[src/rtl/multiply_seq_if.sv]
// Start/operand/result bundle between the MIPS core and the iterative multiplier.
// The core (master) issues MULT/MULTU requests; the multiplier (slave) returns HI:LO.
interface multiply_seq_if #(
    parameter int WIDTH = 32
);
    logic                   MUL_START;
    logic                   SIGNED;
    logic [WIDTH-1:0]       MULTIPLICAND;
    logic [WIDTH-1:0]       MULTIPLIER;
    logic [2*WIDTH-1:0]     PRODUCT;
    logic                   ready;
    logic                   mul_busy;

    modport master (
        output MUL_START, SIGNED, MULTIPLICAND, MULTIPLIER,
        input  PRODUCT, ready, mul_busy
    );

    modport slave (
        input  MUL_START, SIGNED, MULTIPLICAND, MULTIPLIER,
        output PRODUCT, ready, mul_busy
    );
endinterface

[src/rtl/multiply_seq.sv]
// Iterative shift-add multiplier for MULT/MULTU: one partial product per clock,
// WIDTH steps per operation, sign applied to the magnitude product at the end.
module multiply_seq #(
    parameter int WIDTH = 32
) (
    input  logic           CLK,
    input  logic           RST,
    multiply_seq_if.slave  bus
);
    localparam int CW = $clog2(WIDTH);

    typedef enum logic [1:0] {IDLE, RUN, DONE} state_t;

    state_t               state_q, state_d;
    logic [2*WIDTH-1:0]   mcand_reg;
    logic [2*WIDTH-1:0]   acc;
    logic [2*WIDTH-1:0]   acc_step;
    logic [2*WIDTH-1:0]   product_q;
    logic [WIDTH-1:0]     mplier_reg;
    logic [WIDTH-1:0]     mag_a;
    logic [WIDTH-1:0]     mag_b;
    logic [CW-1:0]        count;
    logic                 neg;
    logic                 ready_q;
    logic                 busy_q;
    logic                 accept;
    logic                 last_step;

    // Magnitudes as W-bit unsigned values; the most negative operand maps to 2^(W-1).
    assign mag_a = (bus.SIGNED && bus.MULTIPLICAND[WIDTH-1]) ? -bus.MULTIPLICAND
                                                               : bus.MULTIPLICAND;
    assign mag_b = (bus.SIGNED && bus.MULTIPLIER[WIDTH-1])   ? -bus.MULTIPLIER
                                                               : bus.MULTIPLIER;

    // Accumulator value including this cycle's partial product; used for the final step too.
    assign acc_step  = acc + (mplier_reg[0] ? mcand_reg : '0);
    assign accept    = bus.MUL_START && (state_q != RUN);
    assign last_step = (state_q == RUN) && (count == CW'(WIDTH - 1));

    always_comb begin
        // NOTE: assign every always_comb output a default first so no path infers a latch.
        state_d = state_q;
        unique case (state_q)
            IDLE, DONE: if (bus.MUL_START) state_d = RUN;
            RUN:        if (last_step)     state_d = DONE;
            default:    state_d = IDLE;
        endcase
    end

    always_ff @(posedge CLK or negedge RST) begin
        // NOTE: sequential state uses non-blocking assignments so every register samples pre-edge values.
        if (!RST) state_q <= IDLE;
        else      state_q <= state_d;
    end

    always_ff @(posedge CLK or negedge RST) begin
        if (!RST) begin
            mcand_reg  <= '0;
            mplier_reg <= '0;
            acc        <= '0;
            count      <= '0;
            neg        <= 1'b0;
            product_q  <= '0;
            ready_q    <= 1'b0;
            busy_q     <= 1'b0;
        end else if (accept) begin
            mcand_reg  <= {{WIDTH{1'b0}}, mag_a};
            mplier_reg <= mag_b;
            acc        <= '0;
            count      <= '0;
            neg        <= bus.SIGNED & (bus.MULTIPLICAND[WIDTH-1] ^ bus.MULTIPLIER[WIDTH-1]);
            product_q  <= '0;
            ready_q    <= 1'b0;
            busy_q     <= 1'b1;
        end else if (state_q == RUN) begin
            acc        <= acc_step;
            mcand_reg  <= mcand_reg << 1;
            mplier_reg <= mplier_reg >> 1;
            count      <= count + 1'b1;
            if (last_step) begin
                product_q <= neg ? -acc_step : acc_step;
                ready_q   <= 1'b1;
                busy_q    <= 1'b0;
            end
        end
    end

    assign bus.PRODUCT  = product_q;
    assign bus.ready    = ready_q;
    assign bus.mul_busy = busy_q;
endmodule
[src/flat_wrapper.sv]
// flat-port wrapper written by rule: the top's interface ports become plain ports
module multiply_seq_flat 
#(
    parameter int WIDTH = 32
)
  (CLK, RST, bus_MUL_START, bus_SIGNED, bus_MULTIPLICAND, bus_MULTIPLIER, bus_PRODUCT, bus_ready, bus_mul_busy);
  multiply_seq_if #(.WIDTH(WIDTH)) bus_i ();
  input  logic CLK;
  input  logic RST;
  input wire logic [$bits(bus_i.MUL_START)-1:0] bus_MUL_START;
  input wire logic [$bits(bus_i.SIGNED)-1:0] bus_SIGNED;
  input wire logic [$bits(bus_i.MULTIPLICAND)-1:0] bus_MULTIPLICAND;
  input wire logic [$bits(bus_i.MULTIPLIER)-1:0] bus_MULTIPLIER;
  output wire logic [$bits(bus_i.PRODUCT)-1:0] bus_PRODUCT;
  output wire logic [$bits(bus_i.ready)-1:0] bus_ready;
  output wire logic [$bits(bus_i.mul_busy)-1:0] bus_mul_busy;
  assign bus_i.MUL_START = bus_MUL_START;
  assign bus_i.SIGNED = bus_SIGNED;
  assign bus_i.MULTIPLICAND = bus_MULTIPLICAND;
  assign bus_i.MULTIPLIER = bus_MULTIPLIER;
  assign bus_PRODUCT = bus_i.PRODUCT;
  assign bus_ready = bus_i.ready;
  assign bus_mul_busy = bus_i.mul_busy;
  multiply_seq #(.WIDTH(WIDTH)) u_core (.CLK(CLK), .RST(RST), .bus(bus_i));
endmodule
[config.mk]
export PLATFORM = asap7
export DESIGN_NAME = multiply_seq_flat
export DESIGN_NICKNAME = d
export VERILOG_FILES = /design/src/rtl/multiply_seq_if.sv /design/src/rtl/multiply_seq.sv /design/src/flat_wrapper.sv
export SDC_FILE = /design/constraint.sdc
export NUM_CORES = 1
export LEC_CHECK = 0
export BUFFER_PORTS_ARGS = -buffer_cell BUFx2_ASAP7_75t_R
export CAP_MARGIN = 20
export CORE_ASPECT_RATIO = 1.1
export CORE_MARGIN = 3
export CORE_UTILIZATION = 56
export CORNER = TC
export CTS_BUF_LIST = BUFx8_ASAP7_75t_R
export CTS_CLUSTER_SIZE = 24
export DETAILED_ROUTE_END_ITERATION = 8
export GPL_TIMING_DRIVEN = 0
export MAX_ROUTING_LAYER = M5
export PLACE_DENSITY_LB_ADDON = 0.15
export SYNTH_ARGS = -nofsm -noshare
export SYNTH_HDL_FRONTEND = slang
export SYNTH_SLANG_ARGS = --single-unit
[constraint.sdc]
# times in ps, capacitances in fF
create_clock -name CLK -period 2190 [get_ports CLK]
set_input_delay 328.5 -clock CLK [delete_from_list [all_inputs] [get_ports CLK]]
set_output_delay 328.5 -clock CLK [all_outputs]
set_load 1 [all_outputs]
==> results.yml, run 1 <==
die:
  dieArea_um2: 900.0
  rows: 92
  start_util_pct: 56.82
  fp.dieW_um: 28.88
  die_h_um: 31.17
  coreArea_um2: 567.4
  io_pins: 134
timing:
  slew_headroom_pct: 34.89
  fin_skew_ps: 8.078
  hold_viol_final: 0
  period_needed_ps: 1078
  setup_slack_ps: 1112
  worst_slew_pin_slew_ps: 208.4
  period_share_pct: 49.23
  setup_violations: 0
  tns_ps: 0
  max_freq_mhz: 927.5
  drv_slew: 0
  rsz0062_at_grt: "false"
pwr:
  vdd_drop_max_mv: 1.195
  pwr_density_cell_nw_per_um2: 3577
  p_leak_uw: 0.2713
  clkPwrFrac_pct: 9.2
  p_sw_share_pct: 46.48
  seqPwrFrac_pct: 18.1
  combPwrFrac_pct: 72.7
  power.switching_uw: 593.7
  internal_power_uw: 683.4
critical_path:
  path_depth: 22
  cp.required_ps: 2255
  endpoint_kind: "flip-flop"
  r2r-end: "u_core.bus.PRODUCT[54]$_DFFE_PN0P_"
  ff2ff_path_depth: 22
  cpMaxStageDelayCell: "AND5x1"
  cp_max_fo: 10
  cp.arrival_ps: 1144
  crit_chain: "BUFx3 > BUFx6f > BUFx2 > BUFx2 > BUFx2 > BUFx2 > BUFx2 > OR2x2 > FAx1 > OA211x2 > OR3x1 > XNOR2x2 > AND3x1 > AND3x1 > AND4x1 > AND4x1 > AND5x1 > AND5x1 > AND3x1 > AO31x2 > XNOR2x2 > OAI22x1"
  critPathBufInv: 7
  cp_slowest_stage_delay_ps: 69
  reg2reg_from: "u_core.mplier_reg[0]$_DFFE_PN0P_"
  cp_top_family: "simple AND/OR/NAND/NOR gates"
  worstSetupPathType: "flip-flop to flip-flop"
  r2r_slack_ps: 1112
  path_common_cell: "BUFx2"
  start_kind: "flip-flop"
place:
  hpwl_um: 7212
  gp_congestion: 0.7372
  pre_cts_slack_ps: 1131
  dp.cells: 2974
  port_buffers: 133
  placed_area_um2: 348.6
cells_and_area:
  diodes: 0
  final-instance-count-excl-fill: 3029
  final_util_pct: 62.94
  drive_gt1_share_pct: 38.14
  fin_nets: 2891
  finalInstanceArea_um2: 357.1
  area_delta_synth_final_pct: 10.77
worst_hold_path:
  hold_path_class: "flip-flop to flip-flop"
  min_path_cells: 1
  hp-start: "u_core.mplier_reg[22]$_DFFE_PN0P_"
  hold_end: "u_core.mplier_reg[21]$_DFFE_PN0P_"
synthesis:
  synth_cell_types: 43
  syn_avg_cell_area_um2: 0.1331
  synth.most_common_cell: "DFFASRHQNx1"
  seq_area_frac_synth_pct: 27.51
  synthTopCellsByArea: "DFFASRHQNx1 (28%), XNOR2x2 (9.7%), AO21x1 (5.9%), OAI22x1 (5.7%), XOR2x2 (4.5%)"
  synth_ff_type: "DFFASRHQNx1"
  synth_top_area_share_pct: 27.51
  syn_inst: 2422
  yosys_warnings: 1
  synth_top_area_cell: "DFFASRHQNx1"
  synth_async_sr_flop_share_pct: 100.0
  netlist_top_cells_count: "DFFASRHQNx1 (234), AO21x1 (219), XNOR2x2 (195)"
  syn_area_um2: 322.4
  synth_seq_cells: 234
clock_tree:
  clk_pin_slew_ps: 16
  ctsResizeCount: 0
  clkLatencyLatePin_ps: 93
  cts_root_buf: "BUFx8"
  cts_hold_buf: 0
  cts_tree: "done"
  cts-buffers-inserted: 30
  cts.sinks: 234
  postCtsSetupBuffers: 0
  htree_levels: 1
  cts_buffer_depth: 3
drt:
  firstDrtPassIters: 4
  postRouteAntennaNets: 0
  routed_wl_um: 8947
  drt-vias-per-instance: 8.447
  dr_wl_m4_um: 1095
  wire_per_inst_um: 2.954
  drt_iter0_drc: 642
  drc: 0
  wl_m3_um: 4621
  route.layer.m2.wl_um: 2851
  vias: 25590
grt:
  grt_overflow: 0
  grt_pass1_vias: 22360
  grt_max_degree: 88
  grt_pass1_wl_um: 13040
  grt_usage_pct: 14.91
job:
  maxCapViolCount: 0
run_status:
  status: "completed"
cell type report:
type                    instances  area [um^2]
repair buffers                135        10.67
fillers                      3072        210.3
tie cells                     234        10.24
flip-flops and latches        234        88.70
multi-input cells            1802        211.0
plain buffers                 192        14.22
inverters                     193        8.442
clock inverters                13        1.137
well taps                     184        5.365
clock buffers                  42        7.348
worst max path at each step:
stage                                startpoint                                  to  slack (ps)
5_1_grt        u_core.mplier_reg[0]$_DFFE_PN0P_  u_core.bus.PRODUCT[50]$_DFFE_PN0P_        1094
6_report       u_core.mplier_reg[0]$_DFFE_PN0P_  u_core.bus.PRODUCT[54]$_DFFE_PN0P_        1112
2_1_floorplan  u_core.mplier_reg[0]$_DFFE_PN0P_  u_core.bus.PRODUCT[54]$_DFFE_PN0P_        1286
4_1_cts        u_core.mplier_reg[0]$_DFFE_PN0P_  u_core.bus.PRODUCT[54]$_DFFE_PN0P_        1128
3_5_place_dp   u_core.mplier_reg[0]$_DFFE_PN0P_  u_core.bus.PRODUCT[50]$_DFFE_PN0P_        1131
3_3_place_gp   u_core.mplier_reg[0]$_DFFE_PN0P_  u_core.bus.PRODUCT[50]$_DFFE_PN0P_        1144
placed cells by master, fill, tap and decap left out, types with 4 or more instances in the layout:
| cell type | count |
|---|---|
| BUFx2 | 314 |
| DFFASRHQNx1 | 234 |
| TIEHIx1 | 234 |
| AO21x1 | 219 |
| INVx1 | 196 |
| XNOR2x2 | 195 |
| AND2x2 | 138 |
| OAI22x1 | 127 |
| AND3x1 | 111 |
| NAND2x1 | 100 |
| NOR2x1 | 98 |
| OR3x1 | 96 |
| XOR2x2 | 90 |
| OAI21x1 | 83 |
| OR2x2 | 73 |
| AOI21x1 | 57 |
| AND4x1 | 56 |
| OA21x2 | 55 |
| OA211x2 | 50 |
| AO32x1 | 45 |
| AO31x2 | 43 |
| BUFx8 | 43 |
| AO221x1 | 28 |
| MAJx2 | 28 |
| OR4x1 | 17 |
| AND5x1 | 14 |
| OA222x2 | 13 |
| AO211x2 | 13 |
| AO22x1 | 12 |
| AOI211x1 | 12 |
| BUFx3 | 8 |
| NOR3x1 | 8 |
| OR5x1 | 4 |
| INVx3 | 4 |
stage by stage:
| step | hold WS, ps | power, uW |
|---|---|---|
| 3_3_place_gp | 55.62 | 1144 |
| 6_report | 56.50 | 1277 |
| 5_1_grt | 57.53 | 1315 |
| 3_5_place_dp | 55.71 | 1153 |
| 4_1_cts | 56.37 | 1271 |
| 2_1_floorplan | 53.91 | 1001 |
cell families (layout without fill, tap and decap cells):
logic type	count (synthesis)	in the layout	synth area share, %
compound gates	770	770	29.84
xor+xnor	285	285	14.18
fa+ha+maj	29	29	1.203
buf+inv	385	575	7.028
flops	234	234	27.51
other cells	1	234	0.01357
simple gates	718	718	20.22
power groups by stage:
stage	sequential, uW	clock, uW	combinational (uW)
5_1_grt	234	123	957
3_5_place_dp	233	0	920
4_1_cts	231	118	922
2_1_floorplan	228	0	774
6_report	231	118	929
3_3_place_gp	233	0	911
metal layers:
layer / vias to the layer above / GRT usage (%) / part of all wire [%]
M7: - / - / 0
M6: 0 / - / 0
M5: 0 / 3.124 / 4.2
M4: 244 / 2.860 / 12
M3: 1839 / 25.19 / 52
M2: 14360 / 24.09 / 32
M1: 9144 / - / -
(Power assumes the default switching activity.)
==> inputs of run 2 (changes only) <==
==> constraint.sdc (replaced) <==
# times in ps, capacitances in fF
create_clock -name CLK -period 1070 [get_ports CLK]
set_input_delay 160.5 -clock CLK [delete_from_list [all_inputs] [get_ports CLK]]
set_output_delay 160.5 -clock CLK [all_outputs]
set_load 1 [all_outputs]
==> run 2 against run 1 <==
Largest power group unchanged. Non-clock buffer count shrank 1. Global-route usage is the same. Fmax grew 5.2%.
==> results.yml, run 2 (same netlist as run 1, synthesis figures left out) <==
cells_and_area:
  nFillCells: 3071
  drive_gt1_share_pct: 38.12
  ff_latch_area_um2: 88.70
  diodes: 0
  multi_input_area_um2: 211.0
  mostFrequentLayoutCell: "BUFx2"
  area_delta_synth_final_pct: 10.75
  fin_nets: 2890
  layout_common_cells: "BUFx2 (312), DFFASRHQNx1 (234), TIEHIx1 (234)"
place:
  gp_congestion: 0.7372
  port_buffers: 133
  hpwl_um: 7212
  pre_cts_slack_ps: 10.77
clock_tree:
  cts_tree: "done"
  clkLatencyLatePin_ps: 93
  clk_pin_slew_ps: 16
  cts_buffer_depth: 3
  cts_root_buf: "BUFx8"
  cts-buffers-inserted: 30
  htree_levels: 1
  cts.sinks: 234
grt:
  grt_usage_pct: 14.91
  grt_overflow: 0
  grt_max_degree: 88
  grt_pass1_vias: 22360
  grt_pass1_wl_um: 13040
critical_path:
  start_kind: "flip-flop"
  reg2reg_from: "u_core.mplier_reg[0]$_DFFE_PN0P_"
  ff2ff_path_depth: 21
  cp_max_fo: 19
  cp.arrival_ps: 1090
  r2r-end: "u_core.bus.PRODUCT[54]$_DFFE_PN0P_"
  endpoint_kind: "flip-flop"
  critPathLaunch: "u_core.mplier_reg[0]$_DFFE_PN0P_"
  cp.required_ps: 1135
  r2r_slack_ps: 46
  worstSetupPathType: "flip-flop to flip-flop"
pwr:
  p_leak_uw: 0.2712
  pwr_density_cell_nw_per_um2: 7322
  report.power.total_uw: 2614
  vdd_drop_max_mv: 2.444
timing:
  setup_violations: 0
  rsz0062_at_grt: "false"
  max_freq_mhz: 976.2
  slew_headroom_pct: 37.61
  hold_viol_final: 0
  period_needed_ps: 1024
  setup_slack_ps: 45.57
  drv_slew: 0
  fin_skew_ps: 9.018
  worst_slew_pin_slew_ps: 199.7
  period_share_pct: 95.74
  tns_ps: 0
drt:
  drt_iter0_drc: 634
  drc: 0
  firstDrtPassIters: 6
  routed_wl_um: 8940
  vias: 25560
  wire_per_inst_um: 2.952
  dr_wl_m4_um: 1103
  drt-vias-per-instance: 8.442
  route.layer.m2.wl_um: 2843
  wl_m3_um: 4612
  postRouteAntennaNets: 0
job:
  maxCapViolCount: 0
run_status:
  status: "completed"
die:
  dieArea_um2: 900.0
  io_pins: 134
  die_h_um: 31.17
  coreArea_um2: 567.4
  start_util_pct: 56.82
  fp.dieW_um: 28.88
  rows: 92
worst_hold_path:
  hp-start: "u_core.mplier_reg[22]$_DFFE_PN0P_"
  hold_path_class: "flip-flop to flip-flop"
  hold_end: "u_core.mplier_reg[21]$_DFFE_PN0P_"
  min_path_cells: 1
## run 2: cell count changes in the layout (fill, tap and decap cells not counted)
cell,before,now
BUFx2,314,312
BUFx3,8,9
## run 2: worst max-delay path by stage
stage,end,depth (start not counted)
2_1_floorplan,u_core.bus.PRODUCT[54]$_DFFE_PN0P_,22
3_3_place_gp,u_core.bus.PRODUCT[50]$_DFFE_PN0P_,22
3_5_place_dp,u_core.bus.PRODUCT[50]$_DFFE_PN0P_,22
4_1_cts,u_core.bus.PRODUCT[54]$_DFFE_PN0P_,22
5_1_grt,u_core.bus.PRODUCT[50]$_DFFE_PN0P_,21
6_report,u_core.bus.PRODUCT[54]$_DFFE_PN0P_,21
## run 2: where the power goes
group / leakage (uW) / internal, uW / total [uW] / switching (uW)
sequential: 0.0371 / 396 / 473 / 76.9
clock: 0.0110 / 136 / 241 / 105
combinational: 0.223 / 866 / 1900 / 1030
total: 0.271 / 1400 / 2610 / 1220
## run 2: area by class of cell
type | instances | share of cell area, %
Tie cell | 234 | 2.867
Timing Repair Buffer | 135 | 2.989
Clock inverter | 13 | 0.3185
Buffer | 191 | 3.965
Clock buffer | 42 | 2.058
Multi-Input combinational cell | 1802 | 59.09
Tap cell | 184 | 1.503
Inverter | 193 | 2.364
Sequential cell | 234 | 24.84
## run 2: layer usage
metal	share of wire, %	track usage, %	up-vias
M3	52	25.19	1849
M4	12	2.860	245
M7	0	-	-
M6	0	-	0
M5	4.3	3.124	0
M2	32	24.09	14330
M1	-	-	9142
## run 2: what timing repair did
action | 4_1_cts | 5_1_grt
setup endpoints to repair | 0 | 7
endpoints found under the hold margin | 0 | 0
resized for setup | 0 | 1
hold buffers | 0 | 0
setup buffers | 0 | 0
## run 2: per-stage QoR
| stage | instance area, um^2 | hold WS (ps) | std cells | util [%] |
|---|---|---|---|---|
| after floorplan | 332.6 | 53.91 | 2655 | - |
| after global placement | 347.6 | 55.62 | 2972 | 61.27 |
| after detailed placement | 348.6 | 55.71 | 2974 | 61.44 |
| after CTS | 357.1 | 56.37 | 3029 | 62.94 |
| after global routing | 357.1 | 57.53 | 3028 | 62.93 |
| final | 357.1 | 56.51 | 3028 | 62.93 |
## run 2: worst max-delay path, cell delays in order, from the launching register on
cell and delay [ps]:
DFFASRHQNx1 59, BUFx3 36, BUFx6f 31, BUFx2 49, BUFx3 63, BUFx2 56, BUFx2 50, OR2x2 33
FAx1 29, OA211x2 43, OR3x1 46, XNOR2x2 41, AND3x1 32, AND3x1 36, AND4x1 51, AND4x1 51
AND5x1 63, AND5x1 68, AND3x1 52, AO31x2 28, XNOR2x2 36, OAI22x1 14
==> inputs of run 3 (changes only) <==
--- a/config.mk
+++ b/config.mk
@@ -12,7 +12,7 @@
 export CORE_UTILIZATION = 56
 export CORNER = TC
 export CTS_BUF_LIST = BUFx8_ASAP7_75t_R
-export CTS_CLUSTER_SIZE = 24
+export CTS_CLUSTER_SIZE = 14
 export DETAILED_ROUTE_END_ITERATION = 8
 export GPL_TIMING_DRIVEN = 0
 export MAX_ROUTING_LAYER = M5
==> constraint.sdc (replaced) <==
# times in ps, capacitances in fF
create_clock -name CLK -period 830 [get_ports CLK]
set_input_delay 124.5 -clock CLK [delete_from_list [all_inputs] [get_ports CLK]]
set_output_delay 124.5 -clock CLK [all_outputs]
set_load 1 [all_outputs]
==> run 3 against run 2 <==
Clock skew fell by 2.8 ps. Core utilization about the same. Critical endpoint is now u_core.bus.PRODUCT[63]$_DFFE_PN0P_. Highest routed layer unchanged. Largest cell class unchanged. Largest power group unchanged. First-iteration DRC count is 7.9% higher.
==> results.yml, run 3 (same netlist as run 1, synthesis figures left out) <==
clock_tree:
  cts.sinks: 234
  cts-buffers-inserted: 30
  htree_levels: 1
  cts_buffer_depth: 3
  cts_root_buf: "BUFx8"
  cts_hold_buf: 0
  cts_tree: "done"
  clk_pin_slew_ps: 15
  clkLatencyLatePin_ps: 91
critical_path:
  cp_top_family: "simple AND/OR/NAND/NOR gates"
  worstSetupPathType: "flip-flop to flip-flop"
  endpoint_kind: "flip-flop"
  cp_max_fo: 28
  critPathBufInv: 4
  cp_slowest_stage_delay_ps: 62
  cpMaxStageDelayCell: "DFFASRHQNx1"
  crit_chain: "BUFx4f > BUFx10 > BUFx6f > BUFx12f > OR2x2 > FAx1 > OA211x2 > OR3x2 > XNOR2x2 > AND3x1 > AND3x1 > AND4x2 > AND3x2 > AND5x2 > AND5x1 > AND5x1 > AO31x2 > XNOR2x2 > OAI22x1"
  start_kind: "flip-flop"
  cp.required_ps: 897
  cp.arrival_ps: 877
place:
  placed_area_um2: 349.1
  gp_congestion: 0.7378
  port_buffers: 133
  hpwl_um: 7353
die:
  start_util_pct: 56.82
  fp.dieW_um: 28.88
  die_h_um: 31.17
  coreArea_um2: 567.4
  dieArea_um2: 900.0
  io_pins: 134
  rows: 92
grt:
  grt_overflow: 0
  grt_pass1_wl_um: 13240
  grt_usage_pct: 15.11
  grt_pass1_vias: 22420
  grt_max_degree: 88
worst_hold_path:
  hold_path_class: "input pin to asynchronous set/reset pin"
cells_and_area:
  finalInstanceArea_um2: 357.2
  layout_common_cells: "BUFx2 (309), DFFASRHQNx1 (234), TIEHIx1 (234)"
  nFillCells: 3132
  mostFrequentLayoutCell: "BUFx2"
  drive_gt1_share_pct: 38.14
  fin_nets: 2890
  area_delta_synth_final_pct: 10.79
  diodes: 0
timing:
  slew_headroom_pct: 16.33
  period_share_pct: 97.68
  hold_viol_final: 0
  fin_skew_ps: 6.240
  period_needed_ps: 810.8
  worst_slew_pin_slew_ps: 267.7
  max_freq_mhz: 1233
  rsz0062_at_grt: "false"
  hold_slack_ps: 38.83
  setup_violations: 0
  drv_slew: 0
pwr:
  p_leak_uw: 0.2712
  vdd_drop_max_mv: 2.969
  pwr_density_cell_nw_per_um2: 9372
drt:
  drc: 0
  wl_m3_um: 4824
  dr_wl_m4_um: 993
  firstDrtPassIters: 6
  drt-vias-per-instance: 8.500
  vias: 25720
  route.layer.m2.wl_um: 2923
  wire_per_inst_um: 2.990
  postRouteAntennaNets: 0
  drt_iter0_drc: 684
  routed_wl_um: 9049
run_status:
  status: "completed"
job:
  maxCapViolCount: 0
run 3: cell count changes in the layout (fill, tap and decap cells not counted), sizes merged:
cell | before | now
BUF | 368 | 362
INV | 205 | 209
run 3: worst register-to-register path, stage delays in order, from the launching register on:
cell and delay [ps]:
DFFASRHQNx1 62, BUFx4f 31, BUFx10 39, BUFx6f 37, BUFx12f 41, OR2x2 37
FAx1 31, OA211x2 45, OR3x2 43, XNOR2x2 39, AND3x1 33, AND3x1 36
AND4x2 49, AND3x2 41, AND5x2 48, AND5x1 51, AND5x1 50, AO31x2 26
XNOR2x2 37, OAI22x1 14
run 3: power by group:
| part | internal [uW] | total [uW] | switching [uW] |
|---|---|---|---|
| clock | 152 | 283 | 131 |
| sequential | 511 | 613 | 102 |
| combinational | 1120 | 2450 | 1330 |
| total | 1780 | 3350 | 1560 |
run 3: path summary, 6_finish.rpt:
| check | slack, ps | to | start | depth (start not counted) |
|---|---|---|---|---|
| max | 19 | u_core.bus.PRODUCT[63]$_DFFE_PN0P_ | u_core.mplier_reg[0]$_DFFE_PN0P_ | 19 |
| min | 39 | u_core.bus.PRODUCT[44]$_DFFE_PN0P_ | RST | 1 |
| max reg2reg | 19 | u_core.bus.PRODUCT[63]$_DFFE_PN0P_ | u_core.mplier_reg[0]$_DFFE_PN0P_ | 19 |
| min reg2reg | 56 | u_core.bus.PRODUCT[11]$_DFFE_PN0P_ | u_core.bus.PRODUCT[11]$_DFFE_PN0P_ | 1 |
| max in group asynchronous | 605 | u_core.mplier_reg[6]$_DFFE_PN0P_ | RST | 2 |
| min in group CLK | 56 | u_core.bus.PRODUCT[11]$_DFFE_PN0P_ | u_core.bus.PRODUCT[11]$_DFFE_PN0P_ | 1 |
run 3: what timing repair did:
action	4_1_cts	5_1_grt
setup buffers	0	2
endpoints found under the setup margin	41	12
gates cloned	0	0
endpoints found under the hold margin	0	0
resized for setup	6	7
pin swaps	0	2
run 3: layout make-up:
type                    count  area, um^2  area share, %
clock buffers              36       6.299          1.763
multi-input cells        1802       211.7          59.27
plain buffers             189       14.35          4.017
repair buffers            137       10.85          3.037
clock inverters            17       1.239         0.3470
flip-flops and latches    234       88.70          24.83
inverters                 193       8.442          2.363
tie cells                 234       10.24          2.866
well taps                 184       5.365          1.502
run 3: routing by layer:
layer	part of all wire, %	up-vias	GRT usage (%)
M1	-	9140	-
M3	53	1765	26.46
M4	11	241	2.608
M6	0	0	-
M2	32	14570	24.15
M5	3.4	0	2.501
M7	0	-	-
run 3: per-stage QoR:
| stage | setup WS [ps] | util (%) | std cells | total power, uW | TNS (ps) |
|---|---|---|---|---|---|
| floorplan | 7.467 | - | 2655 | 2646 | 0 |
| global placement | -113.0 | 61.36 | 2972 | 3021 | -2506 |
| detailed placement | -120.3 | 61.53 | 2974 | 3045 | -2791 |
| CTS | 17.50 | 62.85 | 3024 | 3327 | 0 |
| global route | 3.476 | 62.95 | 3026 | 3449 | 0 |
| finish | 19.25 | 62.95 | 3026 | 3348 | 0 |
